$ cat config.mk
export PLATFORM = asap7
export DESIGN_NAME = mem_stage_access
export DESIGN_NICKNAME = d
export VERILOG_FILES = /design/src/rtl/mem_stage_access.sv
export SDC_FILE = /design/constraint.sdc
export NUM_CORES = 1
export LEC_CHECK = 0
export ABC_AREA = 1
export ABC_CLOCK_PERIOD_IN_PS = 510
export BUFFER_PORTS_ARGS = -buffer_cell BUFx2_ASAP7_75t_R
export CAP_MARGIN = 20
export CELL_PAD_IN_SITES_DETAIL_PLACEMENT = 0
export CELL_PAD_IN_SITES_GLOBAL_PLACEMENT = 1
export CORE_UTILIZATION = 41
export CORNER = TC
export CTS_BUF_LIST = BUFx4_ASAP7_75t_R BUFx8_ASAP7_75t_R BUFx16f_ASAP7_75t_R
export CTS_CLUSTER_SIZE = 16
export DETAILED_ROUTE_END_ITERATION = 12
export GPL_TIMING_DRIVEN = 0
export HOLD_SLACK_MARGIN = 8.0
export PLACE_DENSITY_LB_ADDON = 0.1
export SYNTH_ARGS = -nofsm -noshare
export SYNTH_HDL_FRONTEND = slang
export SYNTH_SLANG_ARGS = --single-unit
$ cat constraint.sdc
# times in ps, capacitances in fF
create_clock -name clk -period 510 [get_ports clk]
set_input_delay 153 -clock clk [delete_from_list [all_inputs] [get_ports clk]]
set_output_delay 153 -clock clk [all_outputs]
set_load 0.5 [all_outputs]
$ cat src/rtl/mem_stage_access.sv
// rtl/mem_stage_access.sv - MEM pipeline stage: ALU pass-through and data-memory load/store access
//
// Purpose: produces the MEM-side inputs of the MEM->WB register. Non-memory
// instructions pass straight through in the same cycle. Loads and stores run
// one req/ack transaction per op (IDLE -> REQ -> DONE) and stall upstream
// until done. Illegal or misaligned ops raise a fault pulse and never reach the bus.
//
// Ports:
//   clk, rst              clock; synchronous active-low reset
//   EX_*                  EX/MEM register contents (valid, alu_out/address,
//                         store data, rd, we, load/store flags, funct3)
//   dmem_req/we/addr/     registered data-memory bus request, held until ack
//   wdata/wstrb
//   dmem_ack, dmem_rdata  bus completion and read data
//   MEM_data_mem/rd/we    result, destination and write enable to WB
//   MEM_stall             hold PC/IF/ID/EX registers
//   MEM_misaligned        fault pulse for illegal or misaligned access
module mem_stage_access #(
  parameter int XLEN   = 32,
  parameter int STRB_W = XLEN / 8
) (
  input  logic              clk,
  input  logic              rst,
  input  logic              EX_valid,
  input  logic [XLEN-1:0]   EX_alu_out,
  input  logic [XLEN-1:0]   EX_store_data,
  input  logic [4:0]        EX_rd,
  input  logic              EX_we,
  input  logic              EX_mem_rd,
  input  logic              EX_mem_wr,
  input  logic [2:0]        EX_funct3,
  output logic              dmem_req,
  output logic              dmem_we,
  output logic [XLEN-1:0]   dmem_addr,
  output logic [XLEN-1:0]   dmem_wdata,
  output logic [STRB_W-1:0] dmem_wstrb,
  input  logic              dmem_ack,
  input  logic [XLEN-1:0]   dmem_rdata,
  output logic [XLEN-1:0]   MEM_data_mem,
  output logic [4:0]        MEM_rd,
  output logic              MEM_we,
  output logic              MEM_stall,
  output logic              MEM_misaligned
);

  typedef enum logic [1:0] {IDLE, REQ, DONE} state_t;

  state_t            state_q, state_d;
  logic [1:0]        addr_lo_q, addr_lo_d;
  logic [2:0]        funct3_q, funct3_d;
  logic [4:0]        rd_q, rd_d;
  logic              we_q, we_d;
  logic              is_load_q, is_load_d;
  logic [XLEN-1:0]   rdata_q, rdata_d;
  logic              dmem_req_q, dmem_req_d;
  logic              dmem_we_q, dmem_we_d;
  logic [XLEN-1:0]   dmem_addr_q, dmem_addr_d;
  logic [XLEN-1:0]   dmem_wdata_q, dmem_wdata_d;
  logic [STRB_W-1:0] dmem_wstrb_q, dmem_wstrb_d;

  logic              mem_op, f3_legal, misaligned, fault;
  logic [XLEN-1:0]   st_wdata, ld_ext;
  logic [STRB_W-1:0] st_wstrb;
  logic [7:0]        ld_byte;
  logic [15:0]       ld_half;

  assign dmem_req   = dmem_req_q;
  assign dmem_we    = dmem_we_q;
  assign dmem_addr  = dmem_addr_q;
  assign dmem_wdata = dmem_wdata_q;
  assign dmem_wstrb = dmem_wstrb_q;

  assign mem_op = EX_valid & (EX_mem_rd | EX_mem_wr);

  // Legality and alignment of the op currently presented by EX.
  always_comb begin
    f3_legal   = 1'b0;
    misaligned = 1'b0;
    if (EX_mem_rd && !EX_mem_wr) begin
      f3_legal = (EX_funct3 == 3'b000) || (EX_funct3 == 3'b001) || (EX_funct3 == 3'b010) ||
                 (EX_funct3 == 3'b100) || (EX_funct3 == 3'b101);
    end else if (EX_mem_wr && !EX_mem_rd) begin
      f3_legal = (EX_funct3 == 3'b000) || (EX_funct3 == 3'b001) || (EX_funct3 == 3'b010);
    end
    case (EX_funct3[1:0])
      2'b01:   misaligned = EX_alu_out[0];
      2'b10:   misaligned = |EX_alu_out[1:0];
      default: misaligned = 1'b0;
    endcase
  end

  assign fault = mem_op & (~f3_legal | misaligned);

  // Store data is replicated across lanes; the strobe picks the lane(s).
  always_comb begin
    st_wdata = EX_store_data;
    st_wstrb = '0;
    if (EX_mem_wr) begin
      case (EX_funct3[1:0])
        2'b00: begin
          st_wdata = {4{EX_store_data[7:0]}};
          st_wstrb = 4'b0001 << EX_alu_out[1:0];
        end
        2'b01: begin
          st_wdata = {2{EX_store_data[15:0]}};
          st_wstrb = 4'b0011 << EX_alu_out[1:0];
        end
        default: st_wstrb = 4'b1111;
      endcase
    end
  end

  // Load lane extraction from the captured read word.
  always_comb begin
    ld_byte = rdata_q[{addr_lo_q, 3'b000} +: 8];
    ld_half = addr_lo_q[1] ? rdata_q[31:16] : rdata_q[15:0];
    case (funct3_q)
      3'b000:  ld_ext = {{24{ld_byte[7]}}, ld_byte};
      3'b001:  ld_ext = {{16{ld_half[15]}}, ld_half};
      3'b100:  ld_ext = {24'b0, ld_byte};
      3'b101:  ld_ext = {16'b0, ld_half};
      default: ld_ext = rdata_q;
    endcase
  end

  always_comb begin
    state_d        = state_q;
    addr_lo_d      = addr_lo_q;
    funct3_d       = funct3_q;
    rd_d           = rd_q;
    we_d           = we_q;
    is_load_d      = is_load_q;
    rdata_d        = rdata_q;
    dmem_req_d     = dmem_req_q;
    dmem_we_d      = dmem_we_q;
    dmem_addr_d    = dmem_addr_q;
    dmem_wdata_d   = dmem_wdata_q;
    dmem_wstrb_d   = dmem_wstrb_q;
    MEM_data_mem   = '0;
    MEM_rd         = '0;
    MEM_we         = 1'b0;
    MEM_stall      = 1'b0;
    MEM_misaligned = 1'b0;
    case (state_q)
      IDLE: begin
        if (!mem_op) begin
          MEM_data_mem = EX_valid ? EX_alu_out : '0;
          MEM_rd       = EX_valid ? EX_rd : 5'd0;
          MEM_we       = EX_valid & EX_we;
        end else if (fault) begin
          MEM_misaligned = 1'b1;
        end else begin
          MEM_stall    = 1'b1;
          addr_lo_d    = EX_alu_out[1:0];
          funct3_d     = EX_funct3;
          rd_d         = EX_rd;
          we_d         = EX_we;
          is_load_d    = EX_mem_rd;
          dmem_req_d   = 1'b1;
          dmem_we_d    = EX_mem_wr;
          dmem_addr_d  = {EX_alu_out[XLEN-1:2], 2'b00};
          dmem_wdata_d = st_wdata;
          dmem_wstrb_d = st_wstrb;
          state_d      = REQ;
        end
      end
      REQ: begin
        MEM_stall = 1'b1;
        if (dmem_ack) begin
          dmem_req_d = 1'b0;
          if (is_load_q) rdata_d = dmem_rdata;
          state_d = DONE;
        end
      end
      DONE: begin
        // EX still shows the op just completed; it is re-evaluated from IDLE.
        MEM_rd = rd_q;
        if (is_load_q) begin
          MEM_we       = we_q;
          MEM_data_mem = ld_ext;
        end
        state_d = IDLE;
      end
      default: state_d = IDLE;
    endcase
  end

  always_ff @(posedge clk) begin
    if (!rst) begin
      state_q      <= IDLE;
      addr_lo_q    <= '0;
      funct3_q     <= '0;
      rd_q         <= '0;
      we_q         <= 1'b0;
      is_load_q    <= 1'b0;
      rdata_q      <= '0;
      dmem_req_q   <= 1'b0;
      dmem_we_q    <= 1'b0;
      dmem_addr_q  <= '0;
      dmem_wdata_q <= '0;
      dmem_wstrb_q <= '0;
    end else begin
      state_q      <= state_d;
      addr_lo_q    <= addr_lo_d;
      funct3_q     <= funct3_d;
      rd_q         <= rd_d;
      we_q         <= we_d;
      is_load_q    <= is_load_d;
      rdata_q      <= rdata_d;
      dmem_req_q   <= dmem_req_d;
      dmem_we_q    <= dmem_we_d;
      dmem_addr_q  <= dmem_addr_d;
      dmem_wdata_q <= dmem_wdata_d;
      dmem_wstrb_q <= dmem_wstrb_d;
    end
  end

endmodule

==> summary.md, run 1 <==
| Metric | Value |
|---|---|
| Status | complete, no violations |
| Htree depth | 4 |
| Mapped Avg Cell Area | 0.1210 sq um |
| Top_reg_cell synth | DFFHQNx1 |
| Post-synth ARST share | 0% |
| Rel. slew slack | 67.18% |
| Worst r2r src | state_q[1] |
| Die Wd | 17.68 um |
| Area of the core | 240.2 sq um |
| Fin nets | 1,193 |
| Critical Path Start | addr_lo_q[1] |
| Commonest non-fill, non-tap cells in the layout | BUFx2 (241), INVx1 (122), NOR2x1 (114), DFFHQNx1 (113), OAI21x1 (108) |
| Row cnt | 57 |
| R2R setup slack | approximately 220 ps |
| Setup CP Type | flip-flop to output port |
| Cell area after synthesis | about 100 sq um |
| GRT Total Usage | 10.07% |
| Pins Over Slew Limit | 0 |
| DP Area | between 100 and 150 sq um |
| FF+latch count, synth | between 100 and 150 |
| Post-route ant nets | 0 |
| WP data required | 357 ps |
| Slowest cell on the critical path | DFFHQNx1 |
| Max stage delay on crit path | 48 ps |
| Crit path cell chain | BUFx3 -> BUFx4f -> AO21x2 -> BUFx4f -> AO21x1 -> OAI21x1 -> BUFx2 |
| Fin Clk Skew | between 6 and 7 ps |
| Root Driver | BUFx4 |
| Most common cell after layout, fill and taps aside | BUFx2 |
| Vias post-DR | 7,717 |
| Fraction of layout cells with a size suffix above 1 | 35.19% |
| Final worst-path cycle share | 97.59% |
| I/O pin count | 221 |
| Top Layer Used | M5 |
| WL/cell | 2.139 um |
| Critical Path End | MEM_data_mem[6] |
| Syn. warnings | 1 |
| Wire length on M3 | between 1000 and 1500 um |
| Pre-antenna DRT Iters | 3 |
| Worst VDD drop | 0.002807 V |
| Pleak | 126.9 nW |
| Distinct cells, synth | 26 |
| Routed wire length | 2584 um |
| DP HPWL | 2098 um |
| DR WL M4 | between 150 and 200 um |
| Tightest Hold Check Type | flip-flop to flip-flop |
| Setup violations, final | 0 |
| CTS Buf Count | 17 |
| Clk Latency, worst-skew pair | 105 ps |
| Clock transition at path regs | about 14 ps |
| Max Root-Sink Buffers | 2 |
| Sequential fraction of the synthesis area | roughly a third |
| Hold Buf Count CTS | 0 |
| Die area | 312.5 sq um |
| First-pass GRT wire length | 3970 um |
| CTS Sinks | 114 |
| Total gr overflow | 0 |
| CP arrival | 345 ps |
| Largest net degree at the start of global routing | 17 |
| Crit path top cell by count | BUFx4f |
| # diodes | 0 |
| Power per cell area | 6424 mW/mm^2 |
| Max Cap Violations | 0 |
| CTS tree | built |
| Fin. Hold Viols | 0 |
| Port bufs | ~220 |
| Startpoint Class | flip-flop |
| GPL Wtd Cong | approximately 0.57 |
| Chip height | 17.68 um |
| P&R area growth vs syn | 28.00% |
| Vias in the first global route | about 7,500 |
| Post-Syn Instances | 833 |
| Vias per std cell | 6.388 |
| Worst-Margin Slew | 105.0 ps |
| Fmax | 2009 MHz |
| Setup TNS | 0 ps |
| CP max FO | 10 |
| Tmin final | 497.7 ps |
| Wl on M2 | 1030 um |
| Number of remaining DRC errors | 0 |
| Final Instance Area | ~130 sq um |
| Reg2Reg Depth | 8 |
| Initial core utilization | 41.97% |
| CP Capture Type | output port |
| Worst reg2reg endpoint | rdata_q[27] |
| Starting DRT DRC Count | 61 |
==> cell families (layout without fill, tap and decap cells) <==
logic type             count (synthesis)  count (layout)  share of synthesized area [%]
DFF                                  114             114                          32.98
and+or+nand+nor                      243             243                          22.48
other                                  1               2                        0.04340
AOI/OAI and AO/OA                    284             284                          32.17
buffers and inverters                191             451                          12.32
==> synthesized netlist by cell type, types with 6 or more instances <==
cell        n  area [sq um]
INVx1     126         5.511
BUFx2      30         2.187
AND2x2     41         3.587
NAND2x1    45         3.937
BUFx6f     16         2.333
AOI211x1   19         3.324
NOR3x1     16         2.566
AND3x1     20         1.750
AO32x1      6        0.6998
OAI21x1   108         12.60
DFFHQNx1  114         33.24
NOR2x1    115         10.06
BUFx3       7        0.6124
AO21x1     73         6.386
OAI22x1    13         1.895
AOI21x1    59         6.882
==> timing repair <==
action,CTS,global route
setup endpoints to repair,34,29
pin swaps,3,3
hold endpoints to repair,0,0
setup buffers,8,5
gates resized for setup,17,9
==> layer usage <==
layer / vias up / global-route usage (%)
M2: 4039 / 22.12
M7: - / 0
M1: 3181 / -
M5: 0 / 4.031
M3: 348 / 19.98
M4: 149 / 3.039
M6: 0 / 0
==> final cells by class <==
cell class,count,area [sq um]
Fill cell,1428,111.2
Multi-Input combinational cell,527,55.33
Sequential cell,114,33.26
Timing Repair Buffer,229,17.00
Buffer,61,7.159
Clock buffer,23,6.430
Inverter,130,5.876
Tap cell,114,3.324
Clock inverter,8,0.5540
Tie cell,2,0.08748
==> through the flow <==
| stage | instances | hold WS [ps] | utilization (%) | setup slack, ps | total power, W |
|---|---|---|---|---|---|
| after global placement | 1164 | 52.56 | 49.92 | -38.21 | 0.0004251 |
| after detailed placement | 1164 | 53.06 | 49.92 | -37.92 | 0.0004253 |
| after floorplan | 834 | 51.32 | - | 52.15 | 0.0003795 |
| after global routing | 1208 | 53.44 | 53.72 | -0.2905 | 0.0008503 |
| after CTS | 1203 | 53.10 | 53.40 | 0.01241 | 0.0008323 |
| final | 1208 | 52.52 | 53.72 | 12.30 | 0.0008289 |
==> flip-flops by register name (all words and copies together) (netlist names), 2 cells and up <==
register,cells
rd_q,5
dmem_addr,30
dmem_wdata,32
addr_lo_q,2
state_q,2
rdata_q,32
dmem_wstrb,4
funct3_q,3
==> how the worst min path moves through the flow <==
stage	slack, ps	endpoint	startpoint	cells after the start
2_1_floorplan	51	dmem_addr[19]	dmem_addr[19]	1
3_3_place_gp	53	dmem_wdata[20]	dmem_wdata[20]	1
3_5_place_dp	53	dmem_addr[28]	dmem_addr[28]	1
4_1_cts	53	dmem_addr[28]	dmem_addr[28]	1
5_1_grt	53	rd_q[3]	rd_q[3]	1
6_report	53	dmem_wdata[17]	dmem_wdata[17]	1
==> worst max-delay path: cells and delay by family (launching register included) <==
| kind | cells | cell delay (ps) |
|---|---|---|
| buf+inv | 4 | 107 |
| compound gates | 3 | 81 |
| flops | 1 | 48 |
==> where the power goes <==
group          leakage [nW]  switching, W  internal (W)
registers              25.3    0.00000730      0.000283
logic                  91.0     0.0000715     0.0000580
clock network          10.6      0.000136      0.000273
Power figures use the tool's default switching activity.
==> run 2, diff against run 1 <==
--- a/config.mk
+++ b/config.mk
@@ -11,6 +11,7 @@
 export CAP_MARGIN = 20
 export CELL_PAD_IN_SITES_DETAIL_PLACEMENT = 0
 export CELL_PAD_IN_SITES_GLOBAL_PLACEMENT = 1
+export CORE_ASPECT_RATIO = 1.4
 export CORE_UTILIZATION = 41
 export CORNER = TC
 export CTS_BUF_LIST = BUFx4_ASAP7_75t_R BUFx8_ASAP7_75t_R BUFx16f_ASAP7_75t_R
==> summary.md, run 2 (synthesis results as in run 1) <==
| Metric | Value |
|---|---|
| DP HPWL | 2188 um |
| Clk Latency, worst-skew pair | 105 ps |
| Placed insts | 1,186 |
| Worst-Margin Slew | around 110 ps |
| Non-Filler Instances | 1,226 |
| Final worst-path cycle share | 97.52% |
| CP max FO | 14 |
| Area of the core | 241.9 sq um |
| Fin nets | 1,190 |
| CTS Buf Count | 17 |
| # diodes | 0 |
| Worst r2r src | state_q[1] |
| Max Root-Sink Buffers | 2 |
| Startpoint Class | flip-flop |
| Setup violations, final | 0 |
| Pre-antenna DRT Iters | 3 |
| Pleak | around 130 nW |
| CTS tree | built |
| Pins Over Slew Limit | 0 |
| Htree depth | 4 |
| Rel. slew slack | roughly 67% |
| GPL Wtd Cong | 0.6164 |
| Hold path start | dmem_wdata[21] |
| CTS Sinks | 114 |
| Critical Path Start | addr_lo_q[0] |
| Wire length on M3 | ~1400 um |
| Clock transition at path regs | 13 ps |
| WP data required | 357 ps |
| CP arrival | 344 ps |
| Fin util | 53.42% |
| Most common cell after layout, fill and taps aside | BUFx2 |
| Root Driver | BUFx4 |
| Chip height | 20.55 um |
| Number of remaining DRC errors | 0 |
| Max Cap Violations | 0 |
| Tightest Hold Check Type | flip-flop to flip-flop |
| Vias post-DR | between 7,000 and 8,000 |
| WL/cell | 2.156 um |
| Flop pwr share | 35.0% |
| Sw Pwr | 0.0002130 W |
| Worst VDD drop | 0.002447 V |
| Tmin final | approximately 500 ps |
| Final WS setup | 12.63 ps |
| Port bufs | 216 |
| Clk pwr share | 49.4% |
| Fin Clk Skew | 5.415 ps |
| Routed wire length | 2643 um |
| Power per cell area | approximately 6400 mW/mm^2 |
| CP Capture Type | output port |
| Largest net degree at the start of global routing | 17 |
| Internal Power | 0.0006162 W |
| Fraction of layout cells with a size suffix above 1 | 34.86% |
| GRT Total Usage | 10.42% |
| DP Worst Slack | -36.75 ps |
| Commonest non-fill, non-tap cells in the layout | BUFx2 (241), INVx1 (122), NOR2x1 (115), DFFHQNx1 (113), OAI21x1 (108) |
| Post-route ant nets | 0 |
| Sw frac | about a quarter |
| Setup CP Type | flip-flop to output port |
| Row cnt | approximately 70 |
| Die Wd | 15.25 um |
| Wl on M2 | 940 um |
| PnR Total Power | between 0.0008 and 0.0009 W |
| P&R area growth vs syn | 28.21% |
| DR WL M4 | between 150 and 200 um |
| Starting DRT DRC Count | 156 |
| Total gr overflow | 0 |
| First-pass GRT wire length | about 4000 um |
| Die area | around 310 sq um |
| Hold Buf Count CTS | 0 |
| Setup TNS | 0 ps |
| Initial core utilization | 41.66% |
| Vias per std cell | 6.237 |
| I/O pin count | 221 |
| Vias in the first global route | 7,461 |
| Fin. Hold Viols | 0 |
| Fmax | a little over 2000 MHz |
| Status | complete, no violations |
| Gate power share | roughly 16% |
-- run 2: cell count changes in the layout (fill, tap and decap cells not counted), sizes merged --
| cell | change |
|---|---|
| BUF | -4 |
-- run 2: final cells by class --
| cell class | count | area [sq um] |
|---|---|---|
| buffer | 60 | 6.955 |
| clock inverter | 8 | 0.5249 |
| timing repair buffer | 227 | 16.83 |
| sequential | 114 | 33.26 |
| inverter | 130 | 5.861 |
| tap | 136 | 3.966 |
| clock buffer | 22 | 6.474 |
| multi-input combinational | 527 | 55.27 |
| fill | 1451 | 112.7 |
| tie | 2 | 0.08748 |
-- run 2: timing repair --
item / CTS / global route
setup buffers: 6 / 5
setup endpoints to repair: 34 / 31
gates resized for setup: 16 / 5
pin swaps: 2 / 6
-- run 2: through the flow --
stage | hold WS (ps) | cell area [sq um]
2_1_floorplan | 51.32 | 100.8
3_3_place_gp | 52.52 | 120.5
3_5_place_dp | 52.92 | 120.5
4_1_cts | 52.98 | 128.6
5_1_grt | 54.14 | 129.2
6_report | 52.65 | 129.2
-- run 2: power by group through the flow --
stage	sequential [W]	clock (W)	combinational, W
floorplan	0.000297	0	0.0000824
global placement	0.000298	0	0.000128
detailed placement	0.000298	0	0.000128
CTS	0.000290	0.000414	0.000130
global route	0.000291	0.000423	0.000136
finish	0.000290	0.000410	0.000129
-- run 2: routing by layer --
layer  up-vias  share of wire (%)  global-route usage [%]
M6           0                  0                       0
M7           -                  0                       0
M2        3974                 36                   20.53
M5           0                5.8                   4.508
M4         137                6.6                   3.018
M1        3174                  -                       -
M3         362                 52                   22.39
-- run 2: worst paths after layout --
check	cells after the start	slack [ps]	to
worst max-delay path	8	13	MEM_data_mem[6]
worst min-delay path	1	53	dmem_wdata[21]
worst max register to register	8	222	rdata_q[29]
worst min register to register	1	53	dmem_wdata[21]
-- run 2: critical path, cell delays in order, from the launching register on --
cell	delay, ps
DFFHQNx1	59
INVx2	20
BUFx3	23
NAND2x2	10
AO21x2	50
AOI21x1	21
OA21x2	25
OAI21x1	10
BUFx2	21
